==> config.mk <==
export PLATFORM = ihp-sg13g2
export DESIGN_NAME = row_skew_feeder
export DESIGN_NICKNAME = d
export VERILOG_FILES = /design/src/rtl/row_skew_feeder.sv
export SDC_FILE = /design/constraint.sdc
export NUM_CORES = 1
export LEC_CHECK = 0
export BUFFER_PORTS_ARGS = -buffer_cell sg13g2_buf_1
export CORE_MARGIN = 22
export CORE_UTILIZATION = 53
export CTS_CLUSTER_SIZE = 5
export DETAILED_ROUTE_END_ITERATION = 10
export PLACE_DENSITY = 0.81
export REMOVE_ABC_BUFFERS = 1
export SLEW_MARGIN = 30
export SYNTH_ARGS = -nofsm -noshare
export SYNTH_HDL_FRONTEND = slang
export SYNTH_SLANG_ARGS = --single-unit
==> constraint.sdc <==
create_clock -name clk -period 1.7 [get_ports clk]
set_clock_uncertainty 0.2 [all_clocks]
set_input_delay 0.34 -clock clk [delete_from_list [all_inputs] [get_ports clk]]
set_output_delay 0.34 -clock clk [all_outputs]
set_load 0.03 [all_outputs]
==> src/rtl/row_skew_feeder.sv <==
// -----------------------------------------------------------------------------
// row_skew_feeder
//
// Purpose:
//   Takes one row-parallel vector per cycle from the per-row FIFO buffers and
//   re-times it into the diagonal wavefront that the systolic array's west edge
//   expects: row r is delayed r cycles relative to row 0.  A small
//   IDLE/FEED/FLUSH controller counts a programmed number of vectors. It lets
//   the lanes drain after the last vector and pulses done once every lane is
//   empty again.
//
// Ports:
//   clk          in   system clock, rising edge
//   rst          in   synchronous active-high reset
//   start        in   one-cycle job start, honoured in IDLE only
//   num_vectors  in   vectors in the job, latched on an accepted start
//   in_data      in   row words, row r at [r*DATA_W +: DATA_W]
//   in_valid     in   in_data holds a vector this cycle
//   in_ready     out  feeder takes a vector this cycle (FEED state)
//   skew_data    out  skewed row words, same lane packing as in_data
//   skew_valid   out  per-row valid for skew_data
//   busy         out  job in progress (FEED or FLUSH)
//   done         out  one-cycle pulse at job end
//   stall_cycles out  (FEEDER_STALL_CNT_EN only) FEED cycles without a vector
//
// Build option:
//   FEEDER_STALL_CNT_EN - adds the saturating stall_cycles counter and port.
// -----------------------------------------------------------------------------
module row_skew_feeder #(
   parameter int ARR_SIZE = 4,
   parameter int DATA_W   = 16,
   parameter int CNT_W    = 8
) (
   input  logic                       clk,
   input  logic                       rst,
   input  logic                       start,
   input  logic [CNT_W-1:0]           num_vectors,
   input  logic [ARR_SIZE*DATA_W-1:0] in_data,
   input  logic                       in_valid,
   output logic                       in_ready,
   output logic [ARR_SIZE*DATA_W-1:0] skew_data,
   output logic [ARR_SIZE-1:0]        skew_valid,
   output logic                       busy,
   output logic                       done
`ifdef FEEDER_STALL_CNT_EN
   ,
   output logic [CNT_W-1:0]           stall_cycles
`endif
);

   localparam int FL_W = $clog2(ARR_SIZE + 1);
   localparam logic [FL_W-1:0] FLUSH_INIT = FL_W'(ARR_SIZE);

   typedef enum logic [1:0] {
      S_IDLE,
      S_FEED,
      S_FLUSH
   } state_t;

   state_t            state_q, state_d;
   logic [CNT_W-1:0]  remain_q, remain_d;
   logic [FL_W-1:0]   flush_q, flush_d;
   logic              accept;

   assign in_ready = (state_q == S_FEED);
   assign accept   = in_ready && in_valid;
   assign busy     = (state_q != S_IDLE);
   // The flush count is loaded with ARR_SIZE on the last accept, so it hits
   // zero exactly one cycle after the last row's word has been presented.
   assign done     = (state_q == S_FLUSH) && (flush_q == '0);

   // ---- control: state register ----
   always_ff @(posedge clk) begin
      if (rst) begin
         state_q  <= S_IDLE;
         remain_q <= '0;
         flush_q  <= '0;
      end else begin
         state_q  <= state_d;
         remain_q <= remain_d;
         flush_q  <= flush_d;
      end
   end

   always_comb begin
      state_d  = state_q;
      remain_d = remain_q;
      flush_d  = flush_q;
      unique case (state_q)
         S_IDLE: begin
            if (start) begin
               if (num_vectors != '0) begin
                  remain_d = num_vectors;
                  state_d  = S_FEED;
               end else begin
                  // Empty job: nothing enters the lanes, so done follows at once.
                  flush_d = '0;
                  state_d = S_FLUSH;
               end
            end
         end
         S_FEED: begin
            if (accept) begin
               remain_d = remain_q - CNT_W'(1);
               if (remain_q == CNT_W'(1)) begin
                  flush_d = FLUSH_INIT;
                  state_d = S_FLUSH;
               end
            end
         end
         S_FLUSH: begin
            if (flush_q == '0) begin
               state_d = S_IDLE;
            end else begin
               flush_d = flush_q - FL_W'(1);
            end
         end
         default: state_d = S_IDLE;
      endcase
   end

   // ---- datapath: per-row delay lanes, depth r+1, last stage drives output ----
   for (genvar r = 0; r < ARR_SIZE; r++) begin : g_lane
      localparam int LW  = r + 1;
      localparam int LDW = LW * DATA_W;

      logic [LDW-1:0]    lane_dat_q;
      logic [LW-1:0]     lane_vld_q;
      logic [DATA_W-1:0] feed_dat;

      // Non-accepted cycles (bubbles, IDLE, FLUSH) shift in zero data so an
      // invalid lane never shows a stale word.
      assign feed_dat = accept ? in_data[r*DATA_W +: DATA_W] : '0;

      always_ff @(posedge clk) begin
         if (rst) begin
            lane_dat_q <= '0;
            lane_vld_q <= '0;
         end else begin
            lane_dat_q <= (lane_dat_q << DATA_W) | LDW'(feed_dat);
            lane_vld_q <= (lane_vld_q << 1) | LW'(accept);
         end
      end

      assign skew_data[r*DATA_W +: DATA_W] = lane_dat_q[r*DATA_W +: DATA_W];
      assign skew_valid[r]                 = lane_vld_q[r];
   end

`ifdef FEEDER_STALL_CNT_EN
   function automatic logic [CNT_W-1:0] sat_inc(input logic [CNT_W-1:0] v);
      return (&v) ? v : v + CNT_W'(1);
   endfunction

   logic [CNT_W-1:0] stall_q;
   logic             start_acc;

   assign start_acc = (state_q == S_IDLE) && start;

   // ---- control: stall counter ----
   always_ff @(posedge clk) begin
      if (rst || start_acc) begin
         stall_q <= '0;
      end else if (in_ready && !in_valid) begin
         stall_q <= sat_inc(stall_q);
      end
   end

   assign stall_cycles = stall_q;
`endif

endmodule

==> reports/results.tsv, run 1 <==
metric	value	unit
status	finished, violations left	
violations	fanout limit	
timing.critical_path.from	state_q[1]	
grt_start_max_net_pins	17	
fp-row-count	39	
slew_viol_final	0	
drt_iter0_drc	289	
path_cells	buf_8 > nand2b_1 > nor4_2 > buf_4	
cp-end-kind	primary output	
buffer_ports.inserted	146	
rsz0062_at_grt	no	
cp_max_fo	8	
maxCapViolations	0	
tightest_slew	0.380	ns
synth-compound-area-share	3.19	%
clk_latency	0.37	ns
die_area	37100	um2
synth_warnings	1	
synth_comb_area_leader	simple AND/OR/NAND/NOR gates	
fanout_violations	1	
cts_tree	done	
synth_simple_gate_area_share	16.9	%
cp_slowest_cell	dfrbpq_2	
p_leak	472	nW
critPathArrivalTime	1.05	ns
dp_hpwl	14200	um
routed_via_density	4.64	
syn_to_final_growth	40.7	%
die_w	193	um
gp_congestion	0.589	
syn_area	11700	um2
powerDensity	630	nW/um2
antenna_found_initial	0	
highest_layer	Metal4	
hp-class	primary input to flip-flop	
r2r_end	flush_q[2]	
r2r_start	state_q[0]	
crit_path_start_kind	flip-flop	
syn_inst	517	
diodes	0	
crit_required	1.16	ns
grt_pass1_vias	4471	
synth-xor-area-share	0	%
critPathKind	flip-flop to primary output	
vdd_drop_max	10100	uV
pin_count	147	
die_height	193	um
grt_pass1_wl	33700	um
period_share	93.7	%
reg2reg_slack	0.18	ns
crit_buf_inv	2	
grtUsageTotal	8.39	%
reg2reg_depth	6	
overflow	0	
cp.depth	4	
maxSlewHeadroom	84.9	%
wl_per_cell	23.9	um
dp_cells	803	
wl_metal3	7620	um
taps	0	
critical-path-top-delay-family	simple AND/OR/NAND/NOR gates	
synthFlopType	dfrbpq_1	
slowest_delay	0.20	ns
crit_end	done	
fin_cells	934	
h-tree-depth	5	
wl_metal2	13900	um
metal4_length	780	um
synth_seq_area_share	74.1	%
dr_total_vias	4332	
layout.nets	997	
cts_sinks	177	
drtPass1Iterations	4	
drive_gt1_share	7.07	%
drc	0	
core-area	21900	um2
postSynthAreaPerCell	22.6	um2
totalWireLength	22300	um
start_util	53.5	%
ant_nets	0	
synthMuxAreaShare	0.155	%
fmax	0.628	GHz
hold_viol	0	
setup_viol	0	
total_power	0.0104	W
synth-seq-cells	177	
period_needed	1.59	ns
clkTransAtPathRegs	0.03	ns
yosysUniqueCellTypes	29	
cts_max_path_buffers	3	
cts_buffers	49	
root_buffer	buf_8	
## layout by cell type, fill, tap and decap left out, drive strengths merged
cell	instances
dfrbpq	177
buf	234
dlygate4sd3	66
or3	1
nor3	6
nand2	6
a21o	3
nand2b	6
and3	1
o21ai	13
mux2	1
or2	7
or4	1
a221oi	3
inv	26
nor2	14
nor2b	100
a22oi	3
a21oi	15
nand3	1
nor4	6
and2	67
tiehi	177
## Yosys cell counts (3+ instances only)
cell type	instances	area share [%]
buf_2	7	0.54
nand2b_1	6	0.47
or2_1	7	0.54
a22oi_1	3	0.28
and2_1	67	5.2
dfrbpq_1	177	74
nor4_1	3	0.28
buf_4	3	0.37
nor2_1	14	0.87
a221oi_1	3	0.37
inv_1	10	0.47
a21oi_1	14	1.1
nand2_1	5	0.31
a21o_1	3	0.33
nor2b_1	100	7.8
nor3_1	6	0.47
o21ai_1	13	1.0
buf_1	63	3.9
nor4_2	3	0.56
## kinds of logic after synthesis
| group | after synthesis |
|---|---|
| mux | 1 |
| other cells | 1 |
| flops | 177 |
| simple gates | 216 |
| compound gates | 37 |
| buf+inv | 85 |
## area by class of cell
class / instances / area (um2)
Sequential cell: 177 / 8670
Fill cell: 832 / 5400
Timing Repair Buffer: 251 / 2490
Multi-Input combinational cell: 254 / 2380
Clock buffer: 49 / 1500
Tie cell: 177 / 1280
Clock inverter: 15 / 81.6
Inverter: 11 / 61.7
## metal layers
| metal | vias up | global-route usage (%) |
|---|---|---|
| Metal1 | 2384 | - |
| Metal4 | 0 | 0.195 |
| Metal3 | 125 | 10.1 |
| Metal5 | - | 0 |
| Metal2 | 1823 | 25.1 |
## worst register-to-register path: stages (launching register included)
cell	delay (ns)
dfrbpq_1	0.21
buf_1	0.15
nand2_1	0.11
and2_1	0.09
a221oi_1	0.32
a21oi_1	0.18
a21o_1	0.14
## report_power, final
group          total, W  switching [W]  internal, W
combinational  0.000454       0.000244     0.000210
clock           0.00415        0.00133      0.00282
sequential      0.00577      0.0000234      0.00575
## repair_timing
| item | CTS | global route |
|---|---|---|
| hold buffers | 66 | 0 |
| hold endpoints to repair | 66 | 0 |
| endpoints found under the setup margin | 1 | 1 |
| setup buffers | 0 | 1 |
| pin swaps | 0 | 1 |
| resized for setup | 2 | 4 |
## worst min-delay path by stage
stage | start | endpoint | slack, ns | cells past startpoint
detailed placement | g_lane[1].lane_dat_q[1] | g_lane[1].lane_dat_q[17] | 0.05 | 1
CTS | num_vectors[7] | remain_q[7] | 0.01 | 3
finish | num_vectors[7] | remain_q[7] | 0.03 | 3
global route | num_vectors[7] | remain_q[7] | 0.03 | 3
floorplan | g_lane[1].lane_dat_q[0] | g_lane[1].lane_dat_q[16] | 0.04 | 1
global placement | g_lane[3].lane_dat_q[9] | g_lane[3].lane_dat_q[25] | 0.05 | 1
## state kept, by name, summed over array words and instances (netlist names)
signal,cells
flush_q,3
g_lane.lane_dat_q,160
g_lane.lane_vld_q,4
remain_q,8
state_q,2
## metrics by stage
stage | hold WS [ns] | worst slack (ns) | cell area [um2] | setup TNS, ns | utilization, %
after floorplan | 0.0432 | -1.12 | 12400 | -69.50 | -
after global placement | 0.0469 | 0.141 | 13800 | 0 | 63.0
after detailed placement | 0.0478 | -0.0281 | 13800 | -0.0281 | 63.0
after CTS | 0.0118 | 0.0225 | 16400 | 0 | 75.2
after global routing | 0.0324 | 0.0317 | 16500 | 0 | 75.3
final | 0.0338 | 0.107 | 16500 | 0 | 75.3
(Power assumes the default switching activity.)
==> inputs of run 2 (changes only) <==
GPL_ROUTABILITY_DRIVEN = 0   (was not set)
PLACE_DENSITY = 0.83   (was 0.81)
==> run 2 against run 1 <==
Effect of this change:
- the flow still finishes with violations (fanout limit)
- routed wire length increased by 0.86%
- highest routed layer unchanged
- core utilization shrank 0.19 points
- design area fell by 0.25%
- critical path type unchanged
==> reports/results.tsv, run 2 (synthesis gave the netlist of run 1 again) <==
metric	value	unit	change
status	finished, violations left		
violations	fanout limit		
grt_start_max_net_pins	17		unchanged
layout_common_cells	tiehi (177), dfrbpq_1 (176), buf_1 (176)		
cts_max_path_buffers	3		unchanged
drtPass1Iterations	4		unchanged
syn_to_final_growth	40.4	%	
routed_via_density	4.67		+0.66%
grt_pass1_vias	4467		-0.089%
drt_iter0_drc	339		+17%
postLayoutCellArea	16400	um2	-0.25%
cts_sinks	177		unchanged
h-tree-depth	5		unchanged
cts_buffers	49		unchanged
dr_total_vias	4356		+0.55%
critical-path-top-delay-family	buffers and inverters		
final_common_cell	tiehi		
fin_cells	933		-0.11%
dpl_cell_area	13800	um2	-0.15%
dp_cells	802		-0.12%
antenna_found_initial	0		unchanged
cp_slowest_cell	dfrbpq_2		
dp_hpwl	14300	um	+0.43%
path_cells	buf_4 > nand2b_1 > nor4_2 > buf_2		
rsz0062_at_grt	no		
maxCapViolations	0		unchanged
maxSlewHeadroom	86.6	%	+1.8 points
clkTransAtPathRegs	0.03	ns	about the same
hp-class	flip-flop to flip-flop		
die_area	37100	um2	unchanged
cp_max_fo	8		unchanged
setup_viol	0		unchanged
vdd_drop_max	7800	uV	-23%
period_needed	1.60	ns	+0.00818 ns
die_w	193	um	unchanged
fp-row-count	39		unchanged
diodes	0		unchanged
fmax	0.624	GHz	-0.51%
drive_gt1_share	6.97	%	-0.10 points
grt_pass1_wl	34000	um	+0.96%
die_height	193	um	unchanged
totalWireLength	22500	um	+0.86%
pin_count	147		unchanged
clk_latency	0.37	ns	about the same
fanout_violations	1		unchanged
core-area	21900	um2	unchanged
period_share	94.2	%	+0.48 points
hold_viol	0		unchanged
ant_nets	0		unchanged
drc	0		unchanged
grtUsageTotal	8.36	%	-0.027 points
largest_register	g_lane.lane_dat_q		
powerDensity	632	nW/um2	+0.27%
cts_tree	done		
crit_buf_inv	2		unchanged
p_leak	480	nW	+1.6%
taps	0		unchanged
layout.nets	996		-0.10%
slew_viol_final	0		unchanged
root_buffer	buf_8		
slowest_delay	0.21	ns	about the same
cp-end-kind	primary output		
buffer_ports.inserted	146		unchanged
critPathArrivalTime	1.06	ns	about the same
crit_required	1.16	ns	about the same
start_util	53.5	%	unchanged
critPathKind	flip-flop to primary output		
overflow	0		unchanged
tightest_slew	0.336	ns	-0.0441 ns
wl_per_cell	24.2	um	+0.97%
reg.largest.list	g_lane.lane_dat_q x160, remain_q x8, g_lane.lane_vld_q x4		
largest_reg_flops	160		unchanged
crit_path_start_kind	flip-flop		
run 2: cell types whose count changed in the layout (fill, tap and decap cells not counted):
cell,delta
buf_1,+1
dlygate4sd3_1,-1
buf_8,-2
buf_4,+1
run 2: worst paths after layout:
check / slack (ns) / end / depth (start not counted) / from
worst max-delay path: 0.1 / done / 4 / state_q[0]
worst max register to register: 0.25 / flush_q[2] / 8 / state_q[0]
worst min-delay path: 0.04 / g_lane[2].lane_dat_q[31] / 1 / g_lane[2].lane_dat_q[15]
worst min register to register: 0.04 / g_lane[2].lane_dat_q[31] / 1 / g_lane[2].lane_dat_q[15]
run 2: per-layer routing:
metal / routed length (um) / global-route usage (%)
Metal2: 14000 / 25.0
Metal3: 7640 / 10.0
Metal4: 872 / 0.281
Metal5: 0 / 0
run 2: power breakdown:
| part | switching [W] | internal (W) |
|---|---|---|
| Clock | 0.00134 | 0.00282 |
| Sequential | 0.0000239 | 0.00575 |
| Combinational | 0.000245 | 0.000207 |
| Total | 0.00161 | 0.00877 |
run 2: final cells by class:
class                   instances  area (um2)
fillers                       820        5440
flip-flops and latches        177        8670
repair buffers                250        2450
clock inverters                15        81.6
clock buffers                  49        1500
multi-input cells             254        2380
tie cells                     177        1280
inverters                      11        61.7
run 2: what timing repair did:
| item | 4_1_cts | 5_1_grt |
|---|---|---|
| setup endpoints to repair | 1 | 1 |
| setup buffers | 1 | 1 |
| pin swaps | 1 | 1 |
| hold endpoints to repair | 65 | 0 |
| resized for setup | 4 | 1 |
| hold buffers | 65 | 0 |
run 2: through the flow:
stage / power [W] / worst slack (ns) / setup TNS, ns / hold slack (ns) / utilization, %
2_1_floorplan: 0.00601 / -1.12 / -69.50 / 0.0432 / -
3_3_place_gp: 0.00613 / 0.147 / 0 / 0.0468 / 62.9
3_5_place_dp: 0.00615 / 0.0169 / 0 / 0.0481 / 62.9
4_1_cts: 0.0104 / 0.000538 / 0 / 0.0257 / 75.1
5_1_grt: 0.0107 / 0.00444 / 0 / 0.0205 / 75.1
6_report: 0.0104 / 0.0984 / 0 / 0.0440 / 75.1
==> inputs of run 3 (changes only) <==
CORE_MARGIN = 24   (was 22)
==> run 3 against run 2 <==
Effect of this change:
- the run still ends with fanout limit unresolved
- clock-buffer cell count is the same
- global-route usage grew 0.33 points
- non-clock buffer count grew 6
==> reports/results.tsv, run 3 (synthesis gave the netlist of run 1 again) <==
metric	value	unit	change
status	finished, violations left		
violations	fanout limit		
start_util	54.9	%	+1.4 points
slowest_delay	0.20	ns	about the same
syn_to_final_growth	40.8	%	
setup_viol	0		unchanged
cts_max_path_buffers	3		unchanged
ant_nets	0		unchanged
hold_viol	0		unchanged
ff_latch_area	8670	um2	about the same
wl_per_cell	26.3	um	+8.8%
crit_buf_inv	2		unchanged
routed_via_density	4.81		+3.0%
core-area	21300	um2	-2.6%
die_area	38600	um2	+4.2%
rsz0062_at_grt	no		
clk_latency	0.37	ns	about the same
vdd_drop_max	12400	uV	+59%
dpl_cell_area	13800	um2	+0.25%
die_height	197	um	+2.1%
grt_start_max_net_pins	17		unchanged
grt_pass1_vias	4704		+5.3%
num-fill-cells	751		-8.4%
drtPass1Iterations	5		+1
pre_cts_slack	0.00983	ns	-0.00704 ns
cts_tree	done		
powerDensity	633	nW/um2	+0.11%
cp_max_fo	4		-4
period_share	94.9	%	+0.68 points
reg2reg_depth	6		-2
cp-end-kind	primary output		
total_power	0.0104	W	+0.42%
drt_iter0_drc	306		-9.7%
grt_pass1_wl	36800	um	+8.1%
layout_common_cells	buf_1 (183), dfrbpq_1 (177), tiehi (177)		
h-tree-depth	5		unchanged
reg.largest.list	g_lane.lane_dat_q x160, remain_q x8, g_lane.lane_vld_q x4		
maxSlewHeadroom	85.1	%	-1.5 points
postLayoutCellArea	16500	um2	+0.31%
cp.depth	4		unchanged
taps	0		unchanged
largest_register	g_lane.lane_dat_q		
grtUsageTotal	8.69	%	+0.33 points
critPathKind	flip-flop to primary output		
cp_slowest_cell	dfrbpq_1		
drive_gt1_share	6.82	%	-0.15 points
metal4_length	1130	um	+29%
path_cells	buf_2 > nand2b_2 > nor4_2 > buf_4		
tightest_slew	0.373	ns	+0.0372 ns
p_leak	443	nW	-7.7%
fp-row-count	38		-2.6%
cts_buffers	49		unchanged
overflow	0		unchanged
dp_hpwl	14900	um	+3.9%
wl_metal3	8370	um	+9.6%
final_common_cell	buf_1		
multi_input_area	2380	um2	+0.23%
drc	0		unchanged
dr_total_vias	4517		+3.7%
maxCapViolations	0		unchanged
totalWireLength	24700	um	+9.5%
largest_reg_flops	160		unchanged
hp-class	flip-flop to flip-flop		
crit_path_start_kind	flip-flop		
clkTransAtPathRegs	0.03	ns	about the same
diodes	0		unchanged
die_w	197	um	+2.1%
period_needed	1.61	ns	+0.0116 ns
buffer_ports.inserted	146		unchanged
fanout_violations	1		unchanged
critPathArrivalTime	1.07	ns	about the same
slew_viol_final	0		unchanged
crit_required	1.16	ns	about the same
wl_metal2	15200	um	+8.2%
critical-path-top-delay-family	buffers and inverters		
layout.nets	1002		+0.60%
worstHoldPathCells	1		unchanged
antenna_found_initial	0		unchanged
pin_count	147		unchanged
setup_ws	0.0868	ns	-0.0116 ns
root_buffer	buf_8		
fmax	0.620	GHz	-0.72%
cts_sinks	177		unchanged
fin_tns_setup	0	ns	unchanged
==> run 3: cell types whose count changed in the layout (fill, tap and decap cells not counted), sizes merged <==
cell,change
buf,+6
==> run 3: stage by stage <==
stage	hold slack, ns	util [%]	instances
after floorplan	0.0432	-	619
after CTS	0.0462	77.3	939
after detailed placement	0.0480	64.7	807
final	0.0551	77.3	939
after global placement	0.0472	64.7	807
after global routing	0.0509	77.3	939
==> run 3: repair_timing <==
item / in CTS / in global routing
setup buffers: 3 / 0
pin swaps: 1 / 1
endpoints found under the setup margin: 1 / 1
gates resized for setup: 4 / 2
hold endpoints to repair: 65 / 0
gates cloned: 0 / 0
hold buffers: 65 / 0
==> run 3: final timing paths <==
check	start	end	slack, ns
max reg2reg	state_q[0]	flush_q[2]	0.21
min reg2reg	g_lane[3].lane_dat_q[45]	g_lane[3].lane_dat_q[61]	0.06
max	state_q[0]	done	0.09
min	g_lane[3].lane_dat_q[45]	g_lane[3].lane_dat_q[61]	0.06
==> run 3: where the power goes <==
part | internal [W] | switching (W)
combinational | 0.000209 | 0.000253
sequential | 0.00575 | 0.0000243
clock | 0.00282 | 0.00137
==> run 3: final cells by class <==
cell class	instances	share of cell area, %
Inverter	11	0.374
Timing Repair Buffer	256	15.1
Multi-Input combinational cell	254	14.4
Sequential cell	177	52.6
Clock inverter	15	0.496
Clock buffer	49	9.13
Tie cell	177	7.80
==> run 3: metal layers <==
layer | global-route usage (%) | part of all wire (%) | vias to the layer above
Metal1 | - | - | 2385
Metal2 | 25.6 | 61 | 1971
Metal3 | 10.4 | 34 | 159
Metal5 | 0 | 0.032 | -
Metal4 | 0.501 | 4.6 | 2
